File: config.mk
export PLATFORM = asap7
export DESIGN_NAME = receptor_serial
export DESIGN_NICKNAME = d
export VERILOG_FILES = /design/src/rtl/receptor_serial.sv
export SDC_FILE = /design/constraint.sdc
export NUM_CORES = 1
export LEC_CHECK = 0
export BUFFER_PORTS_ARGS = -buffer_cell BUFx2_ASAP7_75t_R
export CAP_MARGIN = 20
export CORE_AREA = 1 1 6.5 6.7
export CORNER = BC
export DETAILED_ROUTE_END_ITERATION = 10
export DIE_AREA = 0 0 7.5 7.7
export PLACE_DENSITY = 0.83
export SETUP_SLACK_MARGIN = 15.0
export SLEW_MARGIN = 20
export SYNTH_ARGS = -nofsm -noshare
export SYNTH_HDL_FRONTEND = slang
export SYNTH_SLANG_ARGS = --single-unit
export TNS_END_PERCENT = 20
File: constraint.sdc
# times in ps, capacitances in fF
create_clock -name clk -period 125 [get_ports clk]
set_input_delay 18.75 -clock clk [delete_from_list [all_inputs] [get_ports clk]]
set_output_delay 18.75 -clock clk [all_outputs]
set_load 2 [all_outputs]
File: src/rtl/receptor_serial.sv
// receptor_serial: framed 5-bit serial word receiver with parity and stop-bit checks
module receptor_serial #(
   parameter bit PARITY_EN = 1'b1
) (
   input  logic       clk,
   input  logic       reset,
   input  logic       x,
   input  logic       en,
   output logic [4:0] data,
   output logic       valid,
   output logic       par_err,
   output logic       frm_err,
   output logic       busy
);
   typedef enum logic [1:0] {IDLE, DATA, PARITY, STOP} state_t;
   state_t     r_state, w_state;
   logic [2:0] r_cnt, w_cnt;
   logic [4:0] r_shreg, w_shreg;
   logic       r_pbit, w_pbit;
   logic [4:0] r_data, w_data;
   logic       r_valid, w_valid;
   logic       r_par_err, w_par_err;
   logic       r_frm_err, w_frm_err;
   // next state and next outputs; nothing moves without the bit-time strobe
   always_comb begin
      w_state   = r_state;
      w_cnt     = r_cnt;
      w_shreg   = r_shreg;
      w_pbit    = r_pbit;
      w_data    = r_data;
      w_par_err = r_par_err;
      w_frm_err = r_frm_err;
      w_valid   = 1'b0;
      if (en) begin
         case (r_state)
            IDLE: if (!x) begin
               w_state = DATA;
               w_cnt   = 3'd0;
               w_shreg = 5'd0;
            end
            DATA: if (r_cnt > 3'd4) begin
               w_state = IDLE;
               w_cnt   = 3'd0;
            end else begin
               w_shreg = {x, r_shreg[4:1]};
               w_cnt   = (r_cnt == 3'd4) ? 3'd0 : r_cnt + 3'd1;
               if (r_cnt == 3'd4) w_state = PARITY_EN ? PARITY : STOP;
            end
            PARITY: begin
               w_pbit  = x;
               w_state = STOP;
            end
            STOP: begin
               w_data    = r_shreg;
               w_valid   = 1'b1;
               w_frm_err = ~x;
               w_par_err = PARITY_EN & (^r_shreg ^ r_pbit);
               w_state   = IDLE;
            end
            default: w_state = IDLE;
         endcase
      end
   end
   // state and output registers, cleared immediately by reset
   always_ff @(posedge clk or negedge reset) begin
      if (!reset) begin
         r_state   <= IDLE;
         r_cnt     <= 3'd0;
         r_shreg   <= 5'd0;
         r_pbit    <= 1'b0;
         r_data    <= 5'd0;
         r_valid   <= 1'b0;
         r_par_err <= 1'b0;
         r_frm_err <= 1'b0;
      end else begin
         r_state   <= w_state;
         r_cnt     <= w_cnt;
         r_shreg   <= w_shreg;
         r_pbit    <= w_pbit;
         r_data    <= w_data;
         r_valid   <= w_valid;
         r_par_err <= w_par_err;
         r_frm_err <= w_frm_err;
      end
   end
   assign data    = r_data;
   assign valid   = r_valid;
   assign par_err = r_par_err;
   assign frm_err = r_frm_err;
   assign busy    = (r_state != IDLE);
endmodule

### After elaboration in Yosys (flattened, before gate mapping)

Cells that the tools add are included.

| cells by class | value |
|---|---|
| reduce and logical (&&, ||, !) cells | 9 |
| equal/unequal tests | 7 |
| bitwise operators | 2 |
| div/mod/pow operators | 0 |
| order comparisons | 1 |
| multiply operators | 0 |
| add/sub/neg operators | 1 |
| multiplexer cells | 13 |
| shift-type cells | 0 |

Operators by type and width:

| kind | number |
|---|---|
| $mux W5 | 2 |
| $pmux W5 S2 | 1 |
| $mux W3 | 3 |
| $pmux W2 S4 | 1 |
| $mux W2 | 3 |
| $pmux W3 S2 | 1 |
| $reduce_and A3 Y1 | 2 |
| $reduce_xor A5 Y1 | 1 |
| $eq A2 B2 Y1 const B | 2 |
| $ne A2 B2 Y1 const B | 2 |
| $reduce_and A2 Y1 | 2 |
| $reduce_and A4 Y1 | 1 |
| $reduce_bool A2 Y1 | 2 |
| $add A3 B1 Y3 const B | 1 |
| $eq A3 B3 Y1 const B | 1 |
| $gt A3 B3 Y1 const B | 1 |
| $ne A3 B3 Y1 const B | 1 |
| $eq A2 B1 Y1 const B | 1 |
| $logic_not A2 Y1 | 1 |
| $mux W1 | 2 |
| $not A1 Y1 | 1 |
| $xor A1 B1 Y1 | 1 |

| storage, ports and cells | value |
|---|---|
| ROM bits | 0 |
| bits in writable memories | 0 |
| input bits | 4 |
| logic and storage cells | 41 |
| memories | 0 |
| flip-flop bits (word level) | 19 |
| bits in latches | 0 |

### Logic depth before layout (Yosys ltp)

Gate-level depths: netlist of the first run.

| logic depth | value |
|---|---|
| depth after elaboration | 4 |
| gate-level depth with buffers | 6 |

### Worst setup path before layout of the first run

No wires, ideal clock.

| timing | value |
|---|---|
| kind | reg-to-reg |
| start point | register r_state[1] |
| end point | register r_data[0], in the netlist data[0] |
| arrival time | 125.5 ps |
| period minus slack after synthesis | 140.2 ps |
| path buffers | 2 |
| setup slack | -15.2 ps |
| library setup time | 14.7 ps |
| cell stages (with the launch flop) | 6 |
| data required time | 110.3 ps |
| cell sequence | DFFASRHQNx1 > BUFx6f > OR3x2 > INVx4 > BUFx12f > OA21x2 |

| on the way | value |
|---|---|
| word-level cells in the longest chain between the ends | 2 |

Ends and longest elaborated chain:

| what | line | RTL |
|---|---|---|
| from (decl) | 16 | `state_t r_state, w_state;` |
| from (signal assigned) | 76 | `r_state <= w_state;` |
| $eq A2 B2 Y1 | 35 | `case (r_state)` |
| $reduce_and A2 Y1 (no source line) | - |  |
| to (signal assigned) | 80 | `r_data <= w_data;` |
| to (decl) | 20 | `logic [4:0] r_data, w_data;` |

No other way between the ends.
A chain may end at the register's enable or synchronous reset.

### Final worst setup path of the first run

| timing | value |
|---|---|
| start point | register r_state[0] |
| end point | output port busy |

| on the way | value |
|---|---|
| word-level cells in the longest chain between the ends | 1 |

Ends and longest elaborated chain:

| what | line | RTL |
|---|---|---|
| $reduce_bool A2 Y1 | 90 | `assign busy = (r_state != IDLE);` |
| to (decl) | 13 | `output logic busy` |

No other way between the ends.

==> results of run 1 <==
## cell families (layout without fill, tap and decap cells)
| logic type | count (synthesis) | after routing | synth area share, % |
|---|---|---|---|
| AOI/OAI and AO/OA | 29 | 29 | 22.1 |
| xor gates and xnor gates | 5 | 5 | 5.73 |
| buffers and inverters | 19 | 52 | 9.25 |
| other | 1 | 19 | 0.302 |
| DFF | 19 | 19 | 49.6 |
| and+or+nand+nor | 20 | 20 | 13.0 |
## layout make-up
| type | instances | area share [%] |
|---|---|---|
| Multi-Input combinational cell | 54 | 31.2 |
| Timing Repair Buffer | 32 | 15.4 |
| Clock buffer | 4 | 1.51 |
| Sequential cell | 19 | 37.3 |
| Tie cell | 19 | 4.30 |
| Timing Repair inverter | 1 | 0.377 |
| Tap cell | 40 | 6.03 |
| Inverter | 15 | 3.92 |
## sequential cells by signal, summed over array words and instances, names as in the netlist
signal   count
data         5
frm_err      1
par_err      1
r_cnt        3
r_pbit       1
r_shreg      5
r_state      2
valid        1
## worst max-delay path, stage by stage, from the launching register on
cell and delay [ps]:
DFFASRHQNx1 47, BUFx6f 18, BUFx6f 13, NAND2x2 6, BUFx3 13
## layout by cell type (no fill, tap or decap), drive strengths merged, types with 2 or more instances in the layout
| master | Yosys | routed |
|---|---|---|
| DFFASRHQN | 19 | 19 |
| AOI21 | 7 | 7 |
| OR3 | 2 | 2 |
| AO21 | 5 | 5 |
| NAND2 | 12 | 12 |
| BUF | 4 | 36 |
| XNOR2 | 4 | 4 |
| INV | 15 | 16 |
| OA21 | 12 | 12 |
| TIEHI | 1 | 19 |
| NOR2 | 2 | 2 |
## stage by stage
step | setup slack (ps) | std cells | hold WS, ps
after global placement | -17.4 | 174 | 27.3
after detailed placement | -19.8 | 174 | 27.5
after CTS | -21.8 | 184 | 1.70
after global routing | -28.1 | 184 | 0.826
final | -24.5 | 184 | 0.358
after floorplan | -15.2 | 111 | 1.85
## per-layer routing
metal / vias to the layer above / global-route usage, % / wire length (um)
M7: - / 0 / 0
M6: 0 / 0 / 0
M5: 0 / 2.00 / 7
M4: 9 / 1.84 / 19
M3: 47 / 12.1 / 126
M2: 568 / 11.9 / 86
M1: 384 / - / -
## path summary, 6_finish.rpt
path / from / end / depth (start not counted)
setup / recovery: r_state[0] / busy / 4
hold / removal: reset / data[2] / 2
setup reg to reg: r_state[0] / r_cnt[1] / 6
hold reg to reg: r_cnt[2] / r_cnt[2] / 1
max in group asynchronous: reset / r_shreg[4] / 2
min in group clk: x / r_pbit / 2
## power groups by stage
stage                     sequential, mW  clock [mW]  combinational (mW)
after global placement             0.439           0               0.720
after detailed placement           0.442           0               0.730
final                              0.430       0.111               0.809
after global routing               0.438       0.119               0.840
after floorplan                    0.464           0               0.513
after CTS                          0.431       0.113               0.811
## timing repair
item,4_1_cts,5_1_grt
pin swaps,5,2
gates resized for setup,14,2
endpoints found under the hold margin,19,0
cloned,1,0
setup endpoints to repair,28,28
hold buffers,1,0
setup buffers,4,0
==> impl_metrics.csv, run 1 <==
group,metric,value,unit
detailed_routing,drtIter0Drc,16,
clock_network,clkLatencyLatePin,34,ps
floorplan,start_util,49.3,%
floorplan,io_pins,13,
finish,area_growth,33.3,%
detailed_routing,drc,0,
timing,relSlewSlack,81.2,%
finish,fin_util,65.6,%
detailed_routing,wire_per_inst,1.30,um
timing,finalHoldViolations,0,
finish,drive_gt1_share,41.7,%
timing,setup-tns-final,-343,ps
timing,worst_slew_pin_slew,60.1,ps
detailed_routing,num_vias,1008,
yosys,synth_area,14.5,um2
yosys,synthCells,93,
placement,hpwl,189,um
pwr,p_sw,0.487,mW
finish,seq_area,7.20,um2
finish,final_cell_area,19.3,um2
finish,num_antenna_cells,0,
finish,multi_input_area,6.04,um2
run,cap_violations,0,
clock_network,cts-root-buf,"BUFx2",
yosys,synth_top_cell_by_area,"DFFASRHQNx1",
timing,rsz0062_at_grt,"yes",
global_route,grt_usage,5.71,%
timing,min_period,150,ps
yosys,yosys-top-cells-area,"DFFASRHQNx1, OA21x2, NAND2x1, AOI21x1, INVx1",
pwr,p_comb_share,59.9,%
clock_network,cts_inserted_buffers,3,
yosys,synth-main-ff-cell,"DFFASRHQNx1",
pwr,pwr-share-clk,8.2,%
timing,max_freq,6.69,GHz
detailed_routing,wl,239,um
detailed_routing,drtPass1Iterations,2,
pwr,leakagePower,9.88,nW
worst_setup_path,rrSetupSlack,-24,ps
pwr,ir_drop,41.7,mV
timing,postLayoutSetupSlackWorst,-24.5,ps
pwr,p_per_area,69800,nW/um2
global_route,grt_max_degree,20,
clock_network,cts_max_level,1,
clock_network,clock-sinks,19,
timing,fin_skew,2.93,ps
worst_setup_path,cp.required,106,ps
yosys,synthTopCellsByCount,"DFFASRHQNx1, INVx1, OA21x2, NAND2x1, AOI21x1",
finish,fill_cells,140,
worst_setup_path,cp-start-kind,"flip-flop",
pwr,p_int,0.864,mW
worst_setup_path,critPathKind,"flip-flop to primary output",
yosys,ys_seq_area_share,49.6,%
outcome,status,"finished, violations left",
yosys,yosysMostFrequentCell,"DFFASRHQNx1",
timing,setup_viol,20,
pwr,p_sw_share,36.0,%
clock_network,clk_pin_slew,24,ps
floorplan,fp.dieArea,57.8,um2
floorplan,num_rows,20,
timing,finalCritPeriodShare,120,%
finish,fin_nets,149,
worst_setup_path,end_kind,"primary output",
yosys,avgSynthCellArea,0.156,um2
clock_network,clockBufferDepth,2,
detailed_routing,ant_nets,0,
worst_hold_path,min_path_type,"primary input to asynchronous set/reset pin",
detailed_routing,viasPerCell,5.48,
yosys,async_flop_share,100,%
yosys,synth_top_area_share,49.6,%
floorplan,die_h,7.70,um
global_route,grt_pass1_vias,991,
placement,port_buffers,12,
placement,dpl_cell_area,18.1,um2
global_route,grt_pass1_wl,428,um
yosys,yosys_warnings,1,
floorplan,core_area,29.5,um2
clock_network,cts_tree,"done",
global_route,globalRouteOverflowTotal,0,
worst_setup_path,cp.arrival,131,ps
yosys,synth.distinct_cells,30,
placement,place.gp.congestion,0.478,
timing,maxSlewViolCount,0,
pwr,finalPower,1.35,mW
worst_setup_path,crit_fanout,5,
floorplan,dieWidth,7.50,um
pwr,seqPwrFrac,31.8,%
yosys,synth-seq-cells,19,
outcome,violations,"negative setup slack",
No activity file was read; power rests on OpenSTA's default activity.
==> inputs of run 2 (changes only) <==
--- a/config.mk
+++ b/config.mk
@@ -11,7 +11,7 @@
 export CORNER = BC
 export DETAILED_ROUTE_END_ITERATION = 10
 export DIE_AREA = 0 0 7.5 7.7
-export PLACE_DENSITY = 0.83
+export PLACE_DENSITY = 0.77
 export SETUP_SLACK_MARGIN = 15.0
 export SLEW_MARGIN = 20
 export SYNTH_ARGS = -nofsm -noshare
==> impl_metrics.csv, run 2 (synthesis gave the netlist of run 1 again) <==
group,metric,value,unit
outcome,status,"finished, violations left",
outcome,violations,"negative setup slack",
timing,relSlewSlack,81.0,%
pwr,leakagePower,10.2,nW
placement,post-place-cells,178,
clock_network,cts_inserted_buffers,3,
finish,drive_gt1_share,42.6,%
timing,worst_hold_slack,2.36,ps
worst_hold_path,min_path_type,"primary input to flip-flop",
timing,setup_viol,18,
pwr,ir_drop,29.4,mV
timing,max_freq,6.70,GHz
detailed_routing,viasPerCell,5.26,
clock_network,clock-sinks,19,
finish,area_growth,36.1,%
worst_setup_path,critPathKind,"flip-flop to primary output",
clock_network,clockBufferDepth,2,
global_route,globalRouteOverflowTotal,0,
timing,finalCritPeriodShare,119,%
worst_setup_path,crit_fanout,6,
timing,worst_slew_pin_slew,60.8,ps
floorplan,dieWidth,7.50,um
clock_network,clk_pin_slew,23,ps
clock_network,clkLatencyLatePin,34,ps
placement,hpwl,183,um
detailed_routing,ant_nets,0,
detailed_routing,drc,0,
pwr,finalPower,1.41,mW
timing,postLayoutSetupSlackWorst,-24.1,ps
floorplan,fp.dieArea,57.8,um2
worst_setup_path,cp.arrival,130,ps
floorplan,core_area,29.5,um2
floorplan,io_pins,13,
timing,rsz0062_at_grt,"yes",
detailed_routing,drtIter0Drc,9,
timing,finalHoldViolations,0,
run,cap_violations,0,
global_route,grt_usage,5.53,%
floorplan,start_util,49.3,%
timing,min_period,149,ps
detailed_routing,wire_per_inst,1.24,um
detailed_routing,drtPass1Iterations,2,
finish,fin_nets,153,
placement,dp_slack,-14.4,ps
global_route,grt_max_degree,20,
timing,setup-tns-final,-277,ps
timing,maxSlewViolCount,0,
global_route,grt_pass1_wl,408,um
global_route,grt_pass1_vias,972,
finish,num_antenna_cells,0,
detailed_routing,num_vias,989,
detailed_routing,wl,233,um
finish,fill_cells,174,
pwr,p_per_area,71600,nW/um2
placement,port_buffers,12,
floorplan,die_h,7.70,um
clock_network,cts_max_level,1,
worst_setup_path,cp.required,106,ps
placement,place.gp.congestion,0.493,
finish,layout.cells.most_common,"BUFx3",
clock_network,cts_tree,"done",
clock_network,cts-root-buf,"BUFx2",
finish,stdcell_count,188,
worst_setup_path,cp-start-kind,"flip-flop",
floorplan,num_rows,20,
timing,fin_skew,2.74,ps
worst_setup_path,end_kind,"primary output",
finish,final_cell_mix,"BUFx3, DFFASRHQNx1, TIEHIx1, INVx1, OA21x2",
## run 2: changes by cell type in the layout (fill, tap and decap cells not counted)
cell | before | now
BUFx12 | 0 | 1
NAND2x2 | 3 | 2
INVx2 | 0 | 2
BUFx3 | 24 | 27
INVx3 | 3 | 1
NAND2x1 | 9 | 10
## run 2: final timing paths
path                       cells after the start  slack [ps]       end       start
setup / recovery                               4         -24      busy  r_state[0]
hold / removal                                 2           2    r_pbit           x
setup reg to reg                               6         -23  r_cnt[1]  r_state[0]
min in group asynchronous                      3          12   data[0]       reset
max in group asynchronous                      3          99  r_cnt[1]       reset
hold reg to reg                                2          50   data[2]     data[2]
## run 2: power by group
part	internal, mW	switching, mW	total [mW]
registers	0.369	0.0596	0.429
clock network	0.0865	0.0720	0.158
logic	0.468	0.358	0.827
total	0.924	0.490	1.41
## run 2: layer usage
| layer | up-vias | global-route usage, % | wire, um |
|---|---|---|---|
| M6 | 0 | 0 | 0 |
| M4 | 10 | 1.77 | 14 |
| M3 | 36 | 12.0 | 126 |
| M1 | 390 | - | - |
| M7 | - | 0 | 0 |
| M2 | 553 | 10.7 | 85 |
| M5 | 0 | 2.37 | 7 |
## run 2: what timing repair did
item | CTS | global route
hold buffers | 1 | 1
setup buffers | 2 | 1
pin swaps | 5 | 2
cloned | 1 | 0
hold endpoints to repair | 19 | 2
endpoints found under the setup margin | 28 | 28
resized for setup | 9 | 5
## run 2: final cells by class
type / count / area (um2) / area share, %
tap: 40 / 1.17 / 5.91
multi-input combinational: 54 / 5.98 / 30.3
inverter: 15 / 0.744 / 3.77
sequential: 19 / 7.20 / 36.5
timing repair inverter: 1 / 0.0583 / 0.295
timing repair buffer: 36 / 3.31 / 16.8
tie: 19 / 0.831 / 4.21
clock buffer: 4 / 0.452 / 2.29
## run 2: worst max-delay path, stage by stage (launching register included)
cell	delay (ps)
DFFASRHQNx1	45
BUFx6f	18
BUFx6f	13
NAND2x2	6
BUFx3	13
## run 2: per-stage QoR
step / area [um2] / utilization [%]
floorplan: 15.3 / -
global placement: 18.5 / 62.7
detailed placement: 18.5 / 62.7
CTS: 19.5 / 66.1
global route: 19.7 / 67.0
finish: 19.7 / 67.0
==> inputs of run 3 (changes only) <==
--- a/config.mk
+++ b/config.mk
@@ -7,11 +7,11 @@
 export LEC_CHECK = 0
 export BUFFER_PORTS_ARGS = -buffer_cell BUFx2_ASAP7_75t_R
 export CAP_MARGIN = 20
-export CORE_AREA = 1 1 6.5 6.7
+export CORE_AREA = 1 1 6.3 6.5
 export CORNER = BC
 export DETAILED_ROUTE_END_ITERATION = 10
-export DIE_AREA = 0 0 7.5 7.7
-export PLACE_DENSITY = 0.77
+export DIE_AREA = 0 0 7.3 7.5
+export PLACE_DENSITY = 0.79
 export SETUP_SLACK_MARGIN = 15.0
 export SLEW_MARGIN = 20
 export SYNTH_ARGS = -nofsm -noshare
==> constraint.sdc (replaced) <==
# times in ps, capacitances in fF
create_clock -name clk -period 144 [get_ports clk]
set_input_delay 21.6 -clock clk [delete_from_list [all_inputs] [get_ports clk]]
set_output_delay 21.6 -clock clk [all_outputs]
set_load 2 [all_outputs]
==> impl_metrics.csv, run 3 (synthesis gave the netlist of run 1 again) <==
group,metric,value,unit
detailed_routing,drtIter0Drc,10,
worst_setup_path,cp-start-kind,"flip-flop",
pwr,seqPwrFrac,33.7,%
pwr,p_sw_share,37.2,%
pwr,p_comb_share,57.8,%
global_route,use_m3,13.2,%
pwr,ir_drop,23.3,mV
floorplan,start_util,51.3,%
global_route,grt_pass1_vias,979,
worst_setup_path,critPathKind,"flip-flop to flip-flop",
finish,fin_nets,145,
detailed_routing,wl,240,um
placement,dp_slack,-2.28,ps
placement,port_buffers,12,
global_route,grt_max_degree,20,
clock_network,clockBufferDepth,2,
placement,dpl_cell_area,17.8,um2
pwr,p_int,0.710,mW
clock_network,clock-sinks,19,
clock_network,cts_max_level,1,
pwr,pwr-share-clk,8.5,%
floorplan,io_pins,13,
worst_setup_path,crit_fanout,7,
finish,final_cell_mix,"DFFASRHQNx1, TIEHIx1, BUFx3, BUFx2, OA21x2",
worst_setup_path,rr_startpoint,"r_state[0]",
global_route,grt.m2_usage,12.6,%
pwr,p_per_area,60400,nW/um2
detailed_routing,wire_per_inst,1.33,um
clock_network,cts_tree,"done",
finish,fin_util,66.1,%
floorplan,num_rows,20,
detailed_routing,drc,0,
timing,fin_skew,2.34,ps
floorplan,die_h,7.50,um
finish,multi_input_area,6.04,um2
worst_hold_path,min_path_type,"primary input to asynchronous set/reset pin",
detailed_routing,drtPass1Iterations,3,
placement,post-place-cells,171,
finish,stdcell_count,180,
timing,rsz0062_at_grt,"yes",
clock_network,clk_pin_slew,23,ps
finish,num_antenna_cells,0,
timing,maxSlewViolCount,0,
finish,fill_cells,159,
finish,drive_gt1_share,40.7,%
detailed_routing,num_vias,963,
pwr,leakagePower,9.01,nW
timing,finalHoldViolations,0,
floorplan,dieWidth,7.30,um
detailed_routing,wl_m2,84,um
floorplan,fp.dieArea,54.8,um2
timing,postLayoutSetupSlackWorst,-7.80,ps
finish,area_growth,28.9,%
pwr,p_sw,0.421,mW
timing,max_freq,6.59,GHz
global_route,grt_pass1_wl,422,um
detailed_routing,wl_m3,130,um
placement,hpwl,184,um
worst_setup_path,end_kind,"flip-flop",
worst_setup_path,cp.arrival,173,ps
placement,place.gp.congestion,0.463,
finish,seq_area,7.20,um2
global_route,grt_busiest_layer,"M3",
detailed_routing,dr_wl_m4,20,um
timing,relSlewSlack,80.3,%
outcome,violations,"negative setup slack",
outcome,status,"finished, violations left",
global_route,globalRouteOverflowTotal,0,
clock_network,cts_inserted_buffers,3,
detailed_routing,viasPerCell,5.35,
pwr,finalPower,1.13,mW
clock_network,cts-root-buf,"BUFx2",
timing,setup_viol,14,
worst_setup_path,cp-startpoint,"r_state[0]",
worst_setup_path,cp.required,165,ps
timing,worst_slew_pin_slew,62.9,ps
floorplan,core_area,28.3,um2
global_route,grt_usage,6.00,%
finish,final_cell_area,18.7,um2
detailed_routing,ant_nets,0,
global_route,use_m4,1.82,%
run,cap_violations,0,
clock_network,clkLatencyLatePin,33,ps
timing,finalCritPeriodShare,105,%
timing,min_period,152,ps
run 3: final cells by class:
type | instances | area share, %
tap | 40 | 6.24
tie | 19 | 4.44
clock buffer | 4 | 1.56
inverter | 15 | 4.13
timing repair buffer | 28 | 12.5
timing repair inverter | 1 | 0.312
multi-input combinational | 54 | 32.3
sequential | 19 | 38.5
run 3: path summary, 6_finish.rpt:
path	depth (start not counted)	slack, ps	endpoint
setup reg to reg	4	-8	data[1]
hold reg to reg	2	49	par_err
hold / removal	2	5	data[0]
max in group asynchronous	2	126	data[1]
setup / recovery	4	-8	data[1]
min in group clk	2	9	r_pbit
run 3: critical path, stage by stage (launching register included):
cell and delay (ps):
DFFASRHQNx1 53, BUFx3 22, OR3x2 33, INVx4 12, OA21x2 17
run 3: repair_timing:
item                                   CTS  global route
pin swaps                                5             1
cloned                                   1             0
hold buffers                             1             0
endpoints found under the hold margin   19             0
setup buffers                            3             0
resized for setup                        4             3
setup endpoints to repair               19            21
run 3: per-layer routing:
layer  part of all wire [%]  vias up
M1                        -      375
M2                       35      533
M3                       54       48
M4                      8.3        7
M5                      1.7        0
M6                        0        0
M7                        0        -
run 3: power groups by stage:
| stage | Clock [mW] | Combinational (mW) | Sequential [mW] |
|---|---|---|---|
| floorplan | 0 | 0.445 | 0.402 |
| global placement | 0 | 0.598 | 0.390 |
| detailed placement | 0 | 0.606 | 0.392 |
| CTS | 0.0990 | 0.650 | 0.381 |
| global route | 0.101 | 0.680 | 0.386 |
| finish | 0.0966 | 0.653 | 0.381 |
run 3: metrics by stage:
step	setup TNS [ps]	hold slack, ps
floorplan	0	4.70
global placement	0	30.8
detailed placement	-10.8	30.7
CTS	-49.4	4.91
global route	-128	5.25
finish	-78.1	4.78
